File: src/rtl/cpu_pkg.sv
// Shared definitions for the accumulator CPU: opcode values, instruction
// field positions and the fetch/sequence FSM state encoding.
package cpu_pkg;

  localparam logic [3:0] OP_NOP   = 4'b0000;
  localparam logic [3:0] OP_LOAD  = 4'b0001;
  localparam logic [3:0] OP_STORE = 4'b0010;
  localparam logic [3:0] OP_ADD   = 4'b0011;
  localparam logic [3:0] OP_SUB   = 4'b0100;
  localparam logic [3:0] OP_AND   = 4'b0101;
  localparam logic [3:0] OP_OR    = 4'b0110;
  localparam logic [3:0] OP_NOT   = 4'b0111;
  localparam logic [3:0] OP_JMP   = 4'b1000;
  localparam logic [3:0] OP_JZ    = 4'b1001;
  localparam logic [3:0] OP_HLT   = 4'b1111;

  localparam int INSTR_W = 8;
  localparam int OPC_MSB = 7;
  localparam int OPC_LSB = 4;
  localparam int OPD_MSB = 3;
  localparam int OPD_LSB = 0;

  typedef enum logic [2:0] {
    ST_IDLE    = 3'd0,
    ST_FETCH   = 3'd1,
    ST_DECODE  = 3'd2,
    ST_EXECUTE = 3'd3,
    ST_HALT    = 3'd4,
    ST_FAULT   = 3'd5
  } fsm_state_t;

endpackage

File: src/rtl/pc_reg.sv
// Program counter: synchronous reset, load has priority over increment,
// increment wraps modulo 2^PC_W.
module pc_reg #(
  parameter int PC_W = 4
) (
  input  logic            clk,
  input  logic            rst,
  input  logic            inc,
  input  logic            ld,
  input  logic [PC_W-1:0] ld_val,
  output logic [PC_W-1:0] pc
);

  always_ff @(posedge clk) begin
    if (rst)      pc <= '0;
    else if (ld)  pc <= ld_val;
    else if (inc) pc <= pc + 1'b1;
  end

endmodule

File: src/rtl/instr_fetch_seq.sv
// Fetch/sequence stage: fetches instructions, resolves JMP/JZ/NOP/HLT locally
// and hands other opcodes to the control unit for one EXECUTE cycle.
// Optional fetch watchdog enabled by defining FETCH_TIMEOUT_EN.
module instr_fetch_seq
  import cpu_pkg::*;
#(
  parameter int PC_W    = 4,
  parameter int TIMEOUT = 15
) (
  input  logic               clk,
  input  logic               rst,
  input  logic               start,
  input  logic               zero_flag,
  output logic               imem_req,
  output logic [PC_W-1:0]    imem_addr,
  input  logic               imem_ack,
  input  logic [INSTR_W-1:0] imem_rdata,
  output logic [3:0]         opcode,
  output logic [3:0]         operand,
  output logic               exec_valid,
  output logic [PC_W-1:0]    pc,
  output logic               halted,
  output logic               fault
);

  fsm_state_t         state;
  logic [INSTR_W-1:0] ir;
  logic [3:0]         ir_opc;
  logic               pc_inc;
  logic               pc_ld;
  logic [PC_W-1:0]    pc_q;
  logic               timeout_hit;

  assign ir_opc = ir[OPC_MSB:OPC_LSB];
  assign pc_inc = (state == ST_FETCH) && imem_ack;
  assign pc_ld  = (state == ST_DECODE) &&
                  ((ir_opc == OP_JMP) || ((ir_opc == OP_JZ) && zero_flag));

  pc_reg #(.PC_W(PC_W)) u_pc (
    .clk    (clk),
    .rst    (rst),
    .inc    (pc_inc),
    .ld     (pc_ld),
    .ld_val (PC_W'(ir[OPD_MSB:OPD_LSB])),
    .pc     (pc_q)
  );

  assign pc        = pc_q;
  assign imem_addr = pc_q;
  assign operand   = ir[OPD_MSB:OPD_LSB];

`ifdef FETCH_TIMEOUT_EN
  localparam int WCNT_W = $clog2(TIMEOUT + 1);
  logic [WCNT_W-1:0] wcnt;

  // Counts unacknowledged FETCH cycles; zero whenever we are outside FETCH.
  always_ff @(posedge clk) begin
    if (rst || (state != ST_FETCH)) wcnt <= '0;
    else if (!imem_ack && !timeout_hit) wcnt <= wcnt + 1'b1;
  end

  assign timeout_hit = (wcnt == WCNT_W'(TIMEOUT - 1));
  assign fault       = (state == ST_FAULT);
`else
  logic [31:0] unused_timeout;
  assign unused_timeout = TIMEOUT;
  assign timeout_hit    = 1'b0;
  assign fault          = 1'b0;
`endif

  always_ff @(posedge clk) begin
    if (rst) begin
      state      <= ST_IDLE;
      ir         <= '0;
      imem_req   <= 1'b0;
      opcode     <= 4'b0000;
      exec_valid <= 1'b0;
      halted     <= 1'b0;
    end else begin
      opcode     <= 4'b0000;
      exec_valid <= 1'b0;
      case (state)
        ST_IDLE: begin
          if (start) begin
            state    <= ST_FETCH;
            imem_req <= 1'b1;
          end
        end
        ST_FETCH: begin
          if (imem_ack) begin
            ir       <= imem_rdata;
            state    <= ST_DECODE;
            imem_req <= 1'b0;
          end else if (timeout_hit) begin
            state    <= ST_FAULT;
            imem_req <= 1'b0;
          end
        end
        ST_DECODE: begin
          // Control-flow opcodes finish here and never reach the control unit.
          case (ir_opc)
            OP_JMP, OP_JZ, OP_NOP: begin
              state    <= ST_FETCH;
              imem_req <= 1'b1;
            end
            OP_HLT: begin
              state  <= ST_HALT;
              halted <= 1'b1;
            end
            default: begin
              state      <= ST_EXECUTE;
              opcode     <= ir_opc;
              exec_valid <= 1'b1;
            end
          endcase
        end
        ST_EXECUTE: begin
          state    <= ST_FETCH;
          imem_req <= 1'b1;
        end
        ST_HALT:  state <= ST_HALT;
        ST_FAULT: state <= ST_FAULT;
        default: begin
          state    <= ST_IDLE;
          imem_req <= 1'b0;
        end
      endcase
    end
  end

endmodule

File: config.mk
export PLATFORM = asap7
export DESIGN_NAME = instr_fetch_seq
export DESIGN_NICKNAME = d
export VERILOG_FILES = /design/src/rtl/cpu_pkg.sv /design/src/rtl/pc_reg.sv /design/src/rtl/instr_fetch_seq.sv
export SDC_FILE = /design/constraint.sdc
export NUM_CORES = 1
export LEC_CHECK = 0
export BUFFER_PORTS_ARGS = -buffer_cell BUFx2_ASAP7_75t_R
export CAP_MARGIN = 20
export CORE_ASPECT_RATIO = 1.2
export CORE_MARGIN = 1.2
export CORE_UTILIZATION = 49
export CORNER = WC
export CTS_BUF_LIST = BUFx4_ASAP7_75t_R
export DETAILED_ROUTE_END_ITERATION = 6
export PLACE_DENSITY = 0.79
export SLEW_MARGIN = 20
export SYNTH_ARGS = -nofsm -noshare
export SYNTH_HDL_FRONTEND = slang
export SYNTH_SLANG_ARGS = --single-unit
File: constraint.sdc
# times in ps, capacitances in fF
create_clock -name clk -period 360 [get_ports clk]
set_input_delay 90 -clock clk [delete_from_list [all_inputs] [get_ports clk]]
set_output_delay 90 -clock clk [all_outputs]
set_load 1 [all_outputs]
==> load_flow_metrics.sql, run 1 <==
INSERT INTO impl_metrics (metric_group, metric, value, unit) VALUES
('setup_path', 'worst-setup-path-type', 'reg2reg', ''),
('die', 'io-pin-count', '33', ''),
('power', 'switching_power_share_of_the_total', '0.252', ''),
('setup_path', 'worst_path_most_repeated_cell', 'OA211x2_ASAP7_75t_R', ''),
('routing', 'routed_wire_length_per_instance', '1.36', 'microns'),
('final_layout', 'mostFrequentLayoutCells', 'BUFx2_ASAP7_75t_R, INVx1_ASAP7_75t_R, DFFHQNx1_ASAP7_75t_R, OA211x2_ASAP7_75t_R, OR2x2_ASAP7_75t_R', ''),
('final_layout', 'syn_to_final_growth', '18.3', '%'),
('routing', 'drt_first_iter_violations', '32', ''),
('final_layout', 'nNetsFinal', '168', ''),
('yosys', 'synthesis.yosys.warnings', '1', ''),
('place', 'dpl-instance-area', '18.5', 'sq um'),
('setup_path', 'crit_path_top_delay_cell', 'DFFHQNx1_ASAP7_75t_R', ''),
('die', 'floorplan.core_area', '30.5', 'sq um'),
('timing', 'clock_skew', '3.95', 'ps'),
('yosys', 'synth.top_cell.area_share', '0.403', ''),
('yosys', 'ys_types', '24', ''),
('timing', 'hold_viol_final', '0', ''),
('clocking', 'cts.sink_count', '22', ''),
('timing', 'setup-violations-final', '0', ''),
('place', 'dp_worst_setup_slack', '-4.16', 'ps'),
('clocking', 'cts.clk_slew.worst_paths', '37', 'ps'),
('timing', 'timing.final.crit_share', '0.956', ''),
('place', 'hpwl', '219', 'microns'),
('setup_path', 'timing.critical_path.from_type', 'flip-flop', ''),
('min_path', 'hold_path.class', 'in2reg', ''),
('clocking', 'tritoncts_clock_tree', 'done', ''),
('setup_path', 'crit_family', 'compound AO/OA/AOI/OAI gates', ''),
('power', 'leakagePower', '241', 'nW'),
('place', 'io_buffer_count', '31', ''),
('yosys', 'synth-seq-area-share', '0.403', ''),
('flow_run', 'max-cap-violations', '0', ''),
('routing', 'routed-via-count', '1102', ''),
('final_layout', 'antenna_cells', '0', ''),
('power', 'share_comb_of_total_power', '0.176', ''),
('setup_path', 'path_cells', 'BUFx2, NAND2x1, OR2x2, OA211x2, OA211x2, OA21x2', ''),
('global_routing', 'grt_start_max_net_pins', '14', ''),
('clocking', 'cts_htree_levels', '1', ''),
('timing', 'slew_headroom', '0.710', ''),
('setup_path', 'worst-r2r-setup-slack', '16', 'ps'),
('clocking', 'worst_skew_pair.late_latency', '76', 'ps'),
('routing', 'antenna_left', '0', ''),
('final_layout', 'largest_register_ffs', '8', ''),
('timing', 'setup-tns-final', '0', 'ps'),
('yosys', 'synth.largest_area_cell', 'DFFHQNx1_ASAP7_75t_R', ''),
('yosys', 'netlist_top_cells_area', 'DFFHQNx1_ASAP7_75t_R, OA211x2_ASAP7_75t_R, BUFx2_ASAP7_75t_R, INVx1_ASAP7_75t_R, OA21x2_ASAP7_75t_R', ''),
('clocking', 'number_of_buffers_inserted_for_hold_repair_after_clock_tree_synthesis', '0', ''),
('timing', 'worst_max_slew_pin_slew', '92.9', 'ps'),
('timing', 'maximum_frequency_from_static_timing_analysis', '2910', 'MHz'),
('die', 'initial_utilization', '0.523', ''),
('setup_path', 'timing.critical_path.slowest_cell_delay', '97', 'ps'),
('yosys', 'syn-mean-instance-area', '0.123', 'sq um'),
('final_layout', 'final_core_util', '0.619', ''),
('setup_path', 'worstSetupEndpointType', 'flip-flop', ''),
('min_path', 'worst_hold_path.num_cells', '2', ''),
('setup_path', 'regToRegStartpoint', 'state[0]', ''),
('timing', 'rsz0062_at_grt', 'no', ''),
('final_layout', 'ff_latch_area', '6.42', 'sq um'),
('clocking', 'clk_path_buf_depth', '2', ''),
('power', 'internal_power', '0.0835', 'mW'),
('clocking', 'cts_setup_buffers', '0', ''),
('die', 'placementRows', '22', ''),
('global_routing', 'track_usage', '0.0528', ''),
('yosys', 'synth_seq_cells', '22', ''),
('setup_path', 'rr_endpoint', 'imem_req', ''),
('run_status', 'run_status', 'complete, no violations', ''),
('routing', 'detail_route.drc_violations', '0', ''),
('global_routing', 'global_route_wire_length_before_repair', '454', 'microns'),
('power', 'vdd.ir_drop.worst', '4.44', 'mV'),
('power', 'power.net_switching', '0.0282', 'mW'),
('setup_path', 'timing.critical_path.arrival', '419', 'ps'),
('global_routing', 'overflow', '0', '');
## Yosys cell counts
cell                  number
AOI21x1_ASAP7_75t_R        3
AND4x2_ASAP7_75t_R         1
DFFHQNx1_ASAP7_75t_R      22
OA211x2_ASAP7_75t_R       14
AO21x1_ASAP7_75t_R         2
INVx1_ASAP7_75t_R         23
OR2x2_ASAP7_75t_R          8
BUFx3_ASAP7_75t_R          5
XNOR2x2_ASAP7_75t_R        1
AND3x1_ASAP7_75t_R         1
OR3x1_ASAP7_75t_R          6
AOI22x1_ASAP7_75t_R        1
NOR2x1_ASAP7_75t_R         6
AND2x2_ASAP7_75t_R         1
TIELOx1_ASAP7_75t_R        1
BUFx6f_ASAP7_75t_R         2
NOR2x2_ASAP7_75t_R         2
OR4x1_ASAP7_75t_R          1
BUFx2_ASAP7_75t_R         14
OR4x2_ASAP7_75t_R          1
OA21x2_ASAP7_75t_R         7
AND5x2_ASAP7_75t_R         1
NAND2x1_ASAP7_75t_R        6
AOI211x1_ASAP7_75t_R       1
## layout make-up
class,instances,area share
timing repair buffer,41,0.159
inverter,23,0.0541
clock inverter,1,0.00387
tap,44,0.0681
clock buffer,3,0.0162
multi-input combinational,63,0.357
tie,1,0.00232
sequential,22,0.340
## logic make-up after synthesis
logic type / synth area share
DFF: 0.403
xor gates and xnor gates: 0.0101
other: 0.00274
and+or+nand+nor: 0.211
buffers and inverters: 0.173
AOI/OAI and AO/OA: 0.200
## how the worst max path moves through the flow
stage               from          to  slack, ps  cells after the start
2_1_floorplan      ir[6]  u_pc.pc[3]         -5                      5
3_3_place_gp   zero_flag  u_pc.pc[3]         -2                      6
3_5_place_dp   zero_flag  u_pc.pc[3]         -4                      6
4_1_cts         state[0]    imem_req         18                      6
5_1_grt         state[1]       ir[2]          6                      5
6_report        state[0]    imem_req         16                      6
## power by group through the flow
| stage | clock [mW] | combinational [mW] | sequential (mW) |
|---|---|---|---|
| finish | 0.0305 | 0.0197 | 0.0618 |
| global route | 0.0322 | 0.0208 | 0.0619 |
| CTS | 0.0307 | 0.0197 | 0.0618 |
| detailed placement | 0 | 0.0196 | 0.0642 |
| global placement | 0 | 0.0193 | 0.0641 |
| floorplan | 0 | 0.0160 | 0.0647 |
## stage by stage
step	hold slack [ps]	instances
after floorplan	76.5	130
after global placement	78.2	194
after detailed placement	79.6	194
after CTS	29.8	198
after global routing	30.5	198
final	29.1	198
## routing by layer
layer,up-vias,GRT usage,routed length (microns)
M1,451,-,-
M2,565,0.103,97
M3,64,0.103,131
M4,22,0.0238,22
M5,0,0.0288,18
M6,0,0,0
M7,-,0,0
Note: power is estimated with default switching activity, not from simulation.
==> run 2, diff against run 1 <==
--- a/config.mk
+++ b/config.mk
@@ -5,15 +5,17 @@
 export SDC_FILE = /design/constraint.sdc
 export NUM_CORES = 1
 export LEC_CHECK = 0
+export ABC_AREA = 1
 export BUFFER_PORTS_ARGS = -buffer_cell BUFx2_ASAP7_75t_R
 export CAP_MARGIN = 20
 export CORE_ASPECT_RATIO = 1.2
 export CORE_MARGIN = 1.2
-export CORE_UTILIZATION = 49
+export CORE_UTILIZATION = 50
 export CORNER = WC
 export CTS_BUF_LIST = BUFx4_ASAP7_75t_R
 export DETAILED_ROUTE_END_ITERATION = 6
 export PLACE_DENSITY = 0.79
+export SETUP_SLACK_MARGIN = 50.0
 export SLEW_MARGIN = 20
 export SYNTH_ARGS = -nofsm -noshare
 export SYNTH_HDL_FRONTEND = slang
==> run 2 against run 1 <==
Worst setup slack improved by 6.3 ps; fmax rose by 1.9%; design area rose by 26%; largest power group unchanged.
==> load_flow_metrics.sql, run 2 <==
INSERT INTO impl_metrics (metric_group, metric, value, unit) VALUES
('run_status', 'run_status', 'complete, no violations', ''),
('die', 'io-pin-count', '33', ''),
('final_layout', 'multi_input_comb_area', '9.07', 'sq um'),
('clocking', 'clk_path_buf_depth', '2', ''),
('setup_path', 'timing.critical_path.arrival', '392', 'ps'),
('routing', 'totalWireLength', '337', 'microns'),
('yosys', 'syn-mean-instance-area', '0.126', 'sq um'),
('final_layout', 'layout-drive-gt1-share', '0.603', ''),
('power', 'total_power', '0.129', 'mW'),
('final_layout', 'nNetsFinal', '209', ''),
('global_routing', 'track_usage', '0.0584', ''),
('yosys', 'synth.top_cell.area_share', '0.365', ''),
('routing', 'detail_route.drc_violations', '0', ''),
('timing', 'timing.final.crit_share', '0.938', ''),
('final_layout', 'syn_to_final_growth', '34.7', '%'),
('clocking', 'cts.sink_count', '22', ''),
('yosys', 'synthXorXnorAreaFrac', '0.00911', ''),
('timing', 'post-route-min-period', '338', 'ps'),
('place', 'place.gp.congestion', '0.476', ''),
('final_layout', 'largest_register_ffs', '8', ''),
('place', 'hpwl', '248', 'microns'),
('setup_path', 'worstSetupEndpointType', 'flip-flop', ''),
('routing', 'routed-via-count', '1282', ''),
('clocking', 'tritoncts_buffers', '3', ''),
('global_routing', 'vias_in_the_first_global_route', '1210', ''),
('setup_path', 'critPathRequiredTime', '414', 'ps'),
('routing', 'route.detailed.vias_per_inst', '5.34', ''),
('timing', 'worst_max_slew_pin_slew', '123', 'ps'),
('timing', 'slew_headroom', '0.615', ''),
('die', 'die-area', '69.5', 'sq um'),
('yosys', 'synth-seq-area-share', '0.365', ''),
('min_path', 'hold_path.class', 'in2reg', ''),
('setup_path', 'critPathMaxFanout', '5', ''),
('timing', 'holdWs', '46.6', 'ps'),
('global_routing', 'global_route_wire_length_before_repair', '522', 'microns'),
('timing', 'setup-violations-final', '0', ''),
('clocking', 'cts.clk_slew.worst_paths', '36', 'ps'),
('timing', 'rsz0062_at_grt', 'yes', ''),
('final_layout', 'filler_cell_count', '168', ''),
('global_routing', 'm2_usage', '0.105', ''),
('setup_path', 'path_cells', 'NAND2x2, BUFx6f, NOR3x2, AOI21x1, NAND2x1, AOI21x1', ''),
('routing', 'drt_first_iter_violations', '4', ''),
('timing', 'setup-tns-final', '0', 'ps'),
('yosys', 'synthAdderAreaFrac', '0', ''),
('timing', 'clock_skew', '4.59', 'ps'),
('final_layout', 'mostFrequentLayoutCell', 'BUFx2_ASAP7_75t_R', ''),
('timing', 'hold_viol_final', '0', ''),
('yosys', 'ys_types', '23', ''),
('yosys', 'netlist_top_cells_area', 'DFFHQNx1_ASAP7_75t_R, OA21x2_ASAP7_75t_R, AOI21x1_ASAP7_75t_R, INVx1_ASAP7_75t_R, NAND2x1_ASAP7_75t_R', ''),
('yosys', 'main_combinational_cell_family_by_area_after_synthesis', 'simple AND/OR/NAND/NOR gates', ''),
('setup_path', 'worst-r2r-setup-slack', '22', 'ps'),
('yosys', 'netlist_area', '17.6', 'sq um'),
('routing', 'routed_wire_length_per_instance', '1.40', 'microns'),
('global_routing', 'grt_start_max_net_pins', '12', ''),
('final_layout', 'ff_latch_area', '6.44', 'sq um'),
('place', 'io_buffer_count', '31', ''),
('clocking', 'tritoncts_clock_tree', 'done', ''),
('timing', 'maximum_frequency_from_static_timing_analysis', '2960', 'MHz'),
('yosys', 'synthCells', '140', ''),
('clocking', 'cts_htree_levels', '1', ''),
('flow_run', 'max-cap-violations', '0', ''),
('setup_path', 'crit_path_top_delay_cell', 'DFFHQNx2_ASAP7_75t_R', ''),
('setup_path', 'timing.critical_path.from_type', 'flip-flop', ''),
('global_routing', 'top_usage_layer', 'M3', ''),
('die', 'placementRows', '23', ''),
('global_routing', 'm4_usage', '0.0274', ''),
('yosys', 'ffs_w_async_s_r_synth', '0', ''),
('setup_path', 'worst_path_most_repeated_cell', 'AOI21x1_ASAP7_75t_R', ''),
('die', 'die_height', '8.90', 'microns'),
('yosys', 'postSynthNetCount', '153', ''),
('yosys', 'post_synth_most_frequent_cells', 'INVx1_ASAP7_75t_R, DFFHQNx1_ASAP7_75t_R, OA21x2_ASAP7_75t_R, AOI21x1_ASAP7_75t_R, NAND2x1_ASAP7_75t_R', ''),
('routing', 'antenna_left', '0', ''),
('final_layout', 'mostFrequentLayoutCells', 'BUFx2_ASAP7_75t_R, DFFHQNx1_ASAP7_75t_R, OA21x2_ASAP7_75t_R, INVx1_ASAP7_75t_R, BUFx3_ASAP7_75t_R', ''),
('setup_path', 'timing.critical_path.slowest_cell_delay', '123', 'ps'),
('yosys', 'synthesized_area_fraction_occupied_by_ao_oa_aoi_and_oai_cells', '0.238', ''),
('clocking', 'cts_root_buf', 'BUFx4_ASAP7_75t_R', ''),
('yosys', 'synth_seq_cells', '22', ''),
('power', 'leakagePower', '343', 'nW'),
('global_routing', 'groute.layer.m3.usage', '0.132', ''),
('setup_path', 'worst-setup-path-type', 'reg2reg', ''),
('final_layout', 'antenna_cells', '0', ''),
('power', 'vdd.ir_drop.worst', '4.04', 'mV'),
('power', 'power_density', '5450', 'mW/mm^2'),
('die', 'die_width', '7.82', 'microns'),
('yosys', 'synth.largest_area_cell', 'DFFHQNx1_ASAP7_75t_R', ''),
('yosys', 'synthesis.yosys.warnings', '1', ''),
('clocking', 'number_of_buffers_inserted_for_hold_repair_after_clock_tree_synthesis', '0', ''),
('routing', 'dr.pass1.iters', '2', ''),
('global_routing', 'overflow', '0', ''),
('die', 'floorplan.core_area', '33.2', 'sq um'),
('clocking', 'worst_skew_pair.late_latency', '75', 'ps'),
('yosys', 'synth_flop_cell', 'DFFHQNx1_ASAP7_75t_R', ''),
('yosys', 'synthMostInstantiatedCell', 'INVx1_ASAP7_75t_R', ''),
('yosys', 'synth-simple-area-share', '0.251', ''),
('die', 'initial_utilization', '0.530', ''),
('timing', 'timing.final.max_slew_violations', '0', '');
==> run 2: cell types whose count changed in the layout (fill, tap and decap cells not counted), sizes merged, moves of 3 or more <==
cell,previous run,this run
OA21,7,17
OAI21,0,6
NOR2,8,11
OA211,14,0
NAND3,0,4
OR3,6,0
NAND2,6,12
OR2,8,0
INV,24,30
AND2,1,7
AOI21,3,12
BUF,44,65
==> run 2: worst max-delay path: cells and delay by family (launching register included) <==
kind | cells | cell delay, ps
flip-flops | 1 | 123
AND/OR/NAND/NOR | 3 | 95
AO/OA/AOI/OAI | 2 | 62
buffers and inverters | 1 | 35
==> run 2: power breakdown <==
group	total (mW)	switching (mW)	internal [mW]
clock network	0.0281	0.0162	0.0118
registers	0.0634	0.00189	0.0615
logic	0.0378	0.0195	0.0181
total	0.129	0.0375	0.0914
==> run 2: metal layers <==
metal	share of wire	vias to the layer above	routed length, microns
M2	0.33	676	112
M6	0	0	0
M1	-	532	-
M4	0.077	18	26
M7	0	-	0
M5	0.036	0	12
M3	0.55	56	184
==> run 2: kinds of logic (layout without fill, tap and decap cells) <==
| logic type | after synthesis | count (layout) |
|---|---|---|
| AO/OA/AOI/OAI | 37 | 37 |
| XOR/XNOR | 1 | 1 |
| buffers and inverters | 41 | 95 |
| flip-flops | 22 | 22 |
| other | 1 | 1 |
| AND/OR/NAND/NOR | 38 | 38 |
==> run 2: area by class of cell <==
| type | instances | area share |
|---|---|---|
| Clock buffer | 3 | 0.0129 |
| Tap cell | 46 | 0.0566 |
| Tie cell | 1 | 0.00185 |
| Timing Repair Buffer | 62 | 0.209 |
| Inverter | 30 | 0.0652 |
| Sequential cell | 22 | 0.272 |
| Multi-Input combinational cell | 76 | 0.383 |
==> run 2: timing repair <==
item	CTS	global route
endpoints found under the setup margin	28	30
gates resized for setup	8	17
pin swaps	3	4
setup buffers	15	11
==> run 2: worst paths after layout <==
path	startpoint	endpoint	cells after the start
setup / recovery	state[2]	u_pc.pc[2]	6
hold / removal	imem_rdata[1]	ir[1]	2
setup reg to reg	state[2]	u_pc.pc[2]	6
hold reg to reg	imem_req	imem_req	3
==> run 2: stage by stage <==
stage | utilization | worst slack (ps) | std cells | instance area, sq um
finish | 0.714 | 22.2 | 240 | 23.7
global route | 0.714 | 14.1 | 240 | 23.7
detailed placement | 0.626 | 23.6 | 211 | 20.8
floorplan | - | 40.5 | 140 | 17.8
global placement | 0.626 | 28.4 | 211 | 20.8
CTS | 0.672 | 29.4 | 229 | 22.3
==> run 3, diff against run 2 <==
--- a/config.mk
+++ b/config.mk
@@ -10,11 +10,11 @@
 export CAP_MARGIN = 20
 export CORE_ASPECT_RATIO = 1.2
 export CORE_MARGIN = 1.2
-export CORE_UTILIZATION = 50
+export CORE_UTILIZATION = 40
 export CORNER = WC
 export CTS_BUF_LIST = BUFx4_ASAP7_75t_R
 export DETAILED_ROUTE_END_ITERATION = 6
-export PLACE_DENSITY = 0.79
+export PLACE_DENSITY = 0.66
 export SETUP_SLACK_MARGIN = 50.0
 export SLEW_MARGIN = 20
 export SYNTH_ARGS = -nofsm -noshare
==> run 3 against run 2 <==
Power up 1.6%; fmax up 2.7%; first-iteration DRC count rose to 2.8 times the previous value; worst setup slack better by 9.0 ps; wire length down 8.0%; hold slack worse by 0.93 ps.
==> load_flow_metrics.sql, run 3 (synthesis results as in run 2) <==
INSERT INTO impl_metrics (metric_group, metric, value, unit) VALUES
('power', 'internal_power', '0.0919', 'mW'),
('final_layout', 'layout-drive-gt1-share', '0.600', ''),
('timing', 'timing.final.max_slew_violations', '0', ''),
('timing', 'timing.final.crit_share', '0.913', ''),
('setup_path', 'timing.reg2reg.worst_path_depth', '7', ''),
('setup_path', 'crit_path_top_delay_cell', 'DFFHQNx2_ASAP7_75t_R', ''),
('timing', 'setup-violations-final', '0', ''),
('power', 'power.clock.fraction', '0.230', ''),
('setup_path', 'worst_path_most_repeated_cell', 'NOR2x2_ASAP7_75t_R', ''),
('timing', 'slew_headroom', '0.610', ''),
('die', 'die_height', '9.67', 'microns'),
('timing', 'worst_slack', '31.2', 'ps'),
('routing', 'routed-via-count', '1237', ''),
('global_routing', 'track_usage', '0.0497', ''),
('setup_path', 'path_cells', 'NAND2x2, NOR2x2, INVx4, NOR2x2, NAND2x2, NOR2x2, AND2x4', ''),
('routing', 'wl_m4', '26', 'microns'),
('clocking', 'cts.sink_count', '22', ''),
('setup_path', 'cp_num_buf_inv', '1', ''),
('setup_path', 'regToRegStartpoint', 'state[2]', ''),
('power', 'power_density', '5480', 'mW/mm^2'),
('final_layout', 'antenna_cells', '0', ''),
('clocking', 'cts.clk_slew.worst_paths', '37', 'ps'),
('place', 'io_buffer_count', '31', ''),
('global_routing', 'vias_in_the_first_global_route', '1169', ''),
('final_layout', 'fin_cells', '247', ''),
('power', 'seq_power_share', '0.481', ''),
('routing', 'routed_wire_length_per_instance', '1.26', 'microns'),
('routing', 'dr.pass1.iters', '2', ''),
('power', 'switching_power_share_of_the_total', '0.297', ''),
('timing', 'clock_skew', '3.45', 'ps'),
('routing', 'antenna_left', '0', ''),
('setup_path', 'timing.critical_path.from_type', 'flip-flop', ''),
('min_path', 'hold_path.class', 'in2reg', ''),
('setup_path', 'crit_family', 'simple AND/OR/NAND/NOR gates', ''),
('final_layout', 'largest_register_ffs', '8', ''),
('min_path', 'worst_hold_path.num_cells', '2', ''),
('final_layout', 'multi_input_comb_area', '9.07', 'sq um'),
('die', 'floorplan.core_area', '42.1', 'sq um'),
('routing', 'totalWireLength', '310', 'microns'),
('global_routing', 'grt_start_max_net_pins', '13', ''),
('place', 'hpwl', '241', 'microns'),
('power', 'total_power', '0.131', 'mW'),
('setup_path', 'worst-r2r-setup-slack', '31', 'ps'),
('die', 'initial_utilization', '0.418', ''),
('setup_path', 'worstSetupEndpointType', 'flip-flop', ''),
('setup_path', 'timing.critical_path.slowest_cell_delay', '122', 'ps'),
('timing', 'worst_max_slew_pin_slew', '125', 'ps'),
('global_routing', 'top_usage_layer', 'M3', ''),
('clocking', 'cts_root_buf', 'BUFx4_ASAP7_75t_R', ''),
('setup_path', 'critPathMaxFanout', '5', ''),
('clocking', 'tritoncts_clock_tree', 'done', ''),
('final_layout', 'nNetsFinal', '209', ''),
('clocking', 'tritoncts_buffers', '3', ''),
('final_layout', 'mostFrequentLayoutCells', 'BUFx2_ASAP7_75t_R, DFFHQNx1_ASAP7_75t_R, OA21x2_ASAP7_75t_R, INVx1_ASAP7_75t_R, BUFx3_ASAP7_75t_R', ''),
('global_routing', 'global_route_wire_length_before_repair', '509', 'microns'),
('power', 'power.net_switching', '0.0391', 'mW'),
('clocking', 'cts_htree_levels', '1', ''),
('die', 'io-pin-count', '33', ''),
('flow_run', 'max-cap-violations', '0', ''),
('place', 'dp_worst_setup_slack', '23.2', 'ps'),
('final_layout', 'filler_cell_count', '241', ''),
('routing', 'drt_first_iter_violations', '11', ''),
('final_layout', 'mostFrequentLayoutCell', 'BUFx2_ASAP7_75t_R', ''),
('setup_path', 'critPathRequiredTime', '436', 'ps'),
('place', 'placedCellCount', '216', ''),
('routing', 'routedLengthm2', '117', 'microns'),
('die', 'placementRows', '26', ''),
('setup_path', 'timing.critical_path.arrival', '405', 'ps'),
('min_path', 'min_delay_worst_endpoint', 'ir[5]', ''),
('clocking', 'clk_path_buf_depth', '2', ''),
('routing', 'route.detailed.vias_per_inst', '5.01', ''),
('power', 'leakagePower', '346', 'nW'),
('place', 'place.gp.congestion', '0.480', ''),
('timing', 'setup-tns-final', '0', 'ps'),
('setup_path', 'rr_endpoint', 'opcode[0]', ''),
('global_routing', 'm2_usage', '0.102', ''),
('timing', 'hold_viol_final', '0', ''),
('die', 'die-area', '81.7', 'sq um'),
('global_routing', 'overflow', '0', ''),
('setup_path', 'worst-setup-path-type', 'reg2reg', ''),
('power', 'share_comb_of_total_power', '0.289', ''),
('die', 'die_width', '8.45', 'microns'),
('timing', 'rsz0062_at_grt', 'yes', ''),
('global_routing', 'm4_usage', '0.0161', ''),
('final_layout', 'syn_to_final_growth', '36.3', '%'),
('timing', 'maximum_frequency_from_static_timing_analysis', '3040', 'MHz'),
('power', 'vdd.ir_drop.worst', '1.42', 'mV'),
('timing', 'post-route-min-period', '329', 'ps'),
('clocking', 'worst_skew_pair.late_latency', '76', 'ps'),
('global_routing', 'groute.layer.m3.usage', '0.104', ''),
('clocking', 'number_of_buffers_inserted_for_hold_repair_after_clock_tree_synthesis', '0', ''),
('routing', 'detailroute.wirelength.m3', '149', 'microns'),
('routing', 'detail_route.drc_violations', '0', ''),
('final_layout', 'ff_latch_area', '6.44', 'sq um'),
('min_path', 'hold_path.startpoint', 'imem_rdata[5]', ''),
('run_status', 'run_status', 'complete, no violations', '');
run 3: worst reg2reg max path, stage delays in order, from the launching register on:
cell,delay [ps]
DFFHQNx2_ASAP7_75t_R,122
NAND2x2_ASAP7_75t_R,49
NOR2x2_ASAP7_75t_R,33
INVx4_ASAP7_75t_R,18
NOR2x2_ASAP7_75t_R,19
NAND2x2_ASAP7_75t_R,23
NOR2x2_ASAP7_75t_R,28
AND2x4_ASAP7_75t_R,38
run 3: layer usage:
metal,vias up,share of wire
M2,628,0.38
M4,18,0.084
M6,0,0
M5,0,0.055
M7,-,0
M3,59,0.48
M1,532,-
run 3: power by group through the flow:
stage          Sequential (mW)  Combinational, mW  Clock (mW)
6_report                0.0632             0.0380      0.0302
5_1_grt                 0.0633             0.0401      0.0325
4_1_cts                 0.0631             0.0352      0.0309
3_5_place_dp            0.0660             0.0292           0
3_3_place_gp            0.0659             0.0289           0
2_1_floorplan           0.0662             0.0238           0
run 3: final cells by class:
| cell class | count | area share |
|---|---|---|
| clock buffers | 3 | 0.0128 |
| clock inverters | 1 | 0.00243 |
| inverters | 30 | 0.0657 |
| multi-input cells | 76 | 0.378 |
| flip-flops and latches | 22 | 0.269 |
| well taps | 52 | 0.0632 |
| tie cells | 1 | 0.00182 |
| repair buffers | 62 | 0.207 |
run 3: worst max path at each step:
| stage | slack (ps) | endpoint | cells after the start | from |
|---|---|---|---|---|
| after floorplan | 40 | u_pc.pc[1] | 6 | state[1] |
| after global placement | 28 | u_pc.pc[0] | 5 | state[2] |
| after detailed placement | 23 | u_pc.pc[1] | 5 | state[1] |
| after CTS | 34 | opcode[0] | 7 | state[2] |
| after global routing | 20 | opcode[0] | 7 | state[2] |
| final | 31 | opcode[0] | 7 | state[2] |
run 3: metrics by stage:
stage	hold slack [ps]	utilization	cell area [sq um]
after floorplan	75.9	-	17.8
after global placement	79.4	0.498	21.0
after global routing	43.2	0.570	24.0
after detailed placement	81.3	0.498	21.0
final	45.6	0.570	24.0
after CTS	44.9	0.552	23.2
run 3: repair_timing:
item	in CTS	in global routing
endpoints found under the setup margin	29	31
setup buffers	19	8
gates resized for setup	14	10
pin swaps	10	7
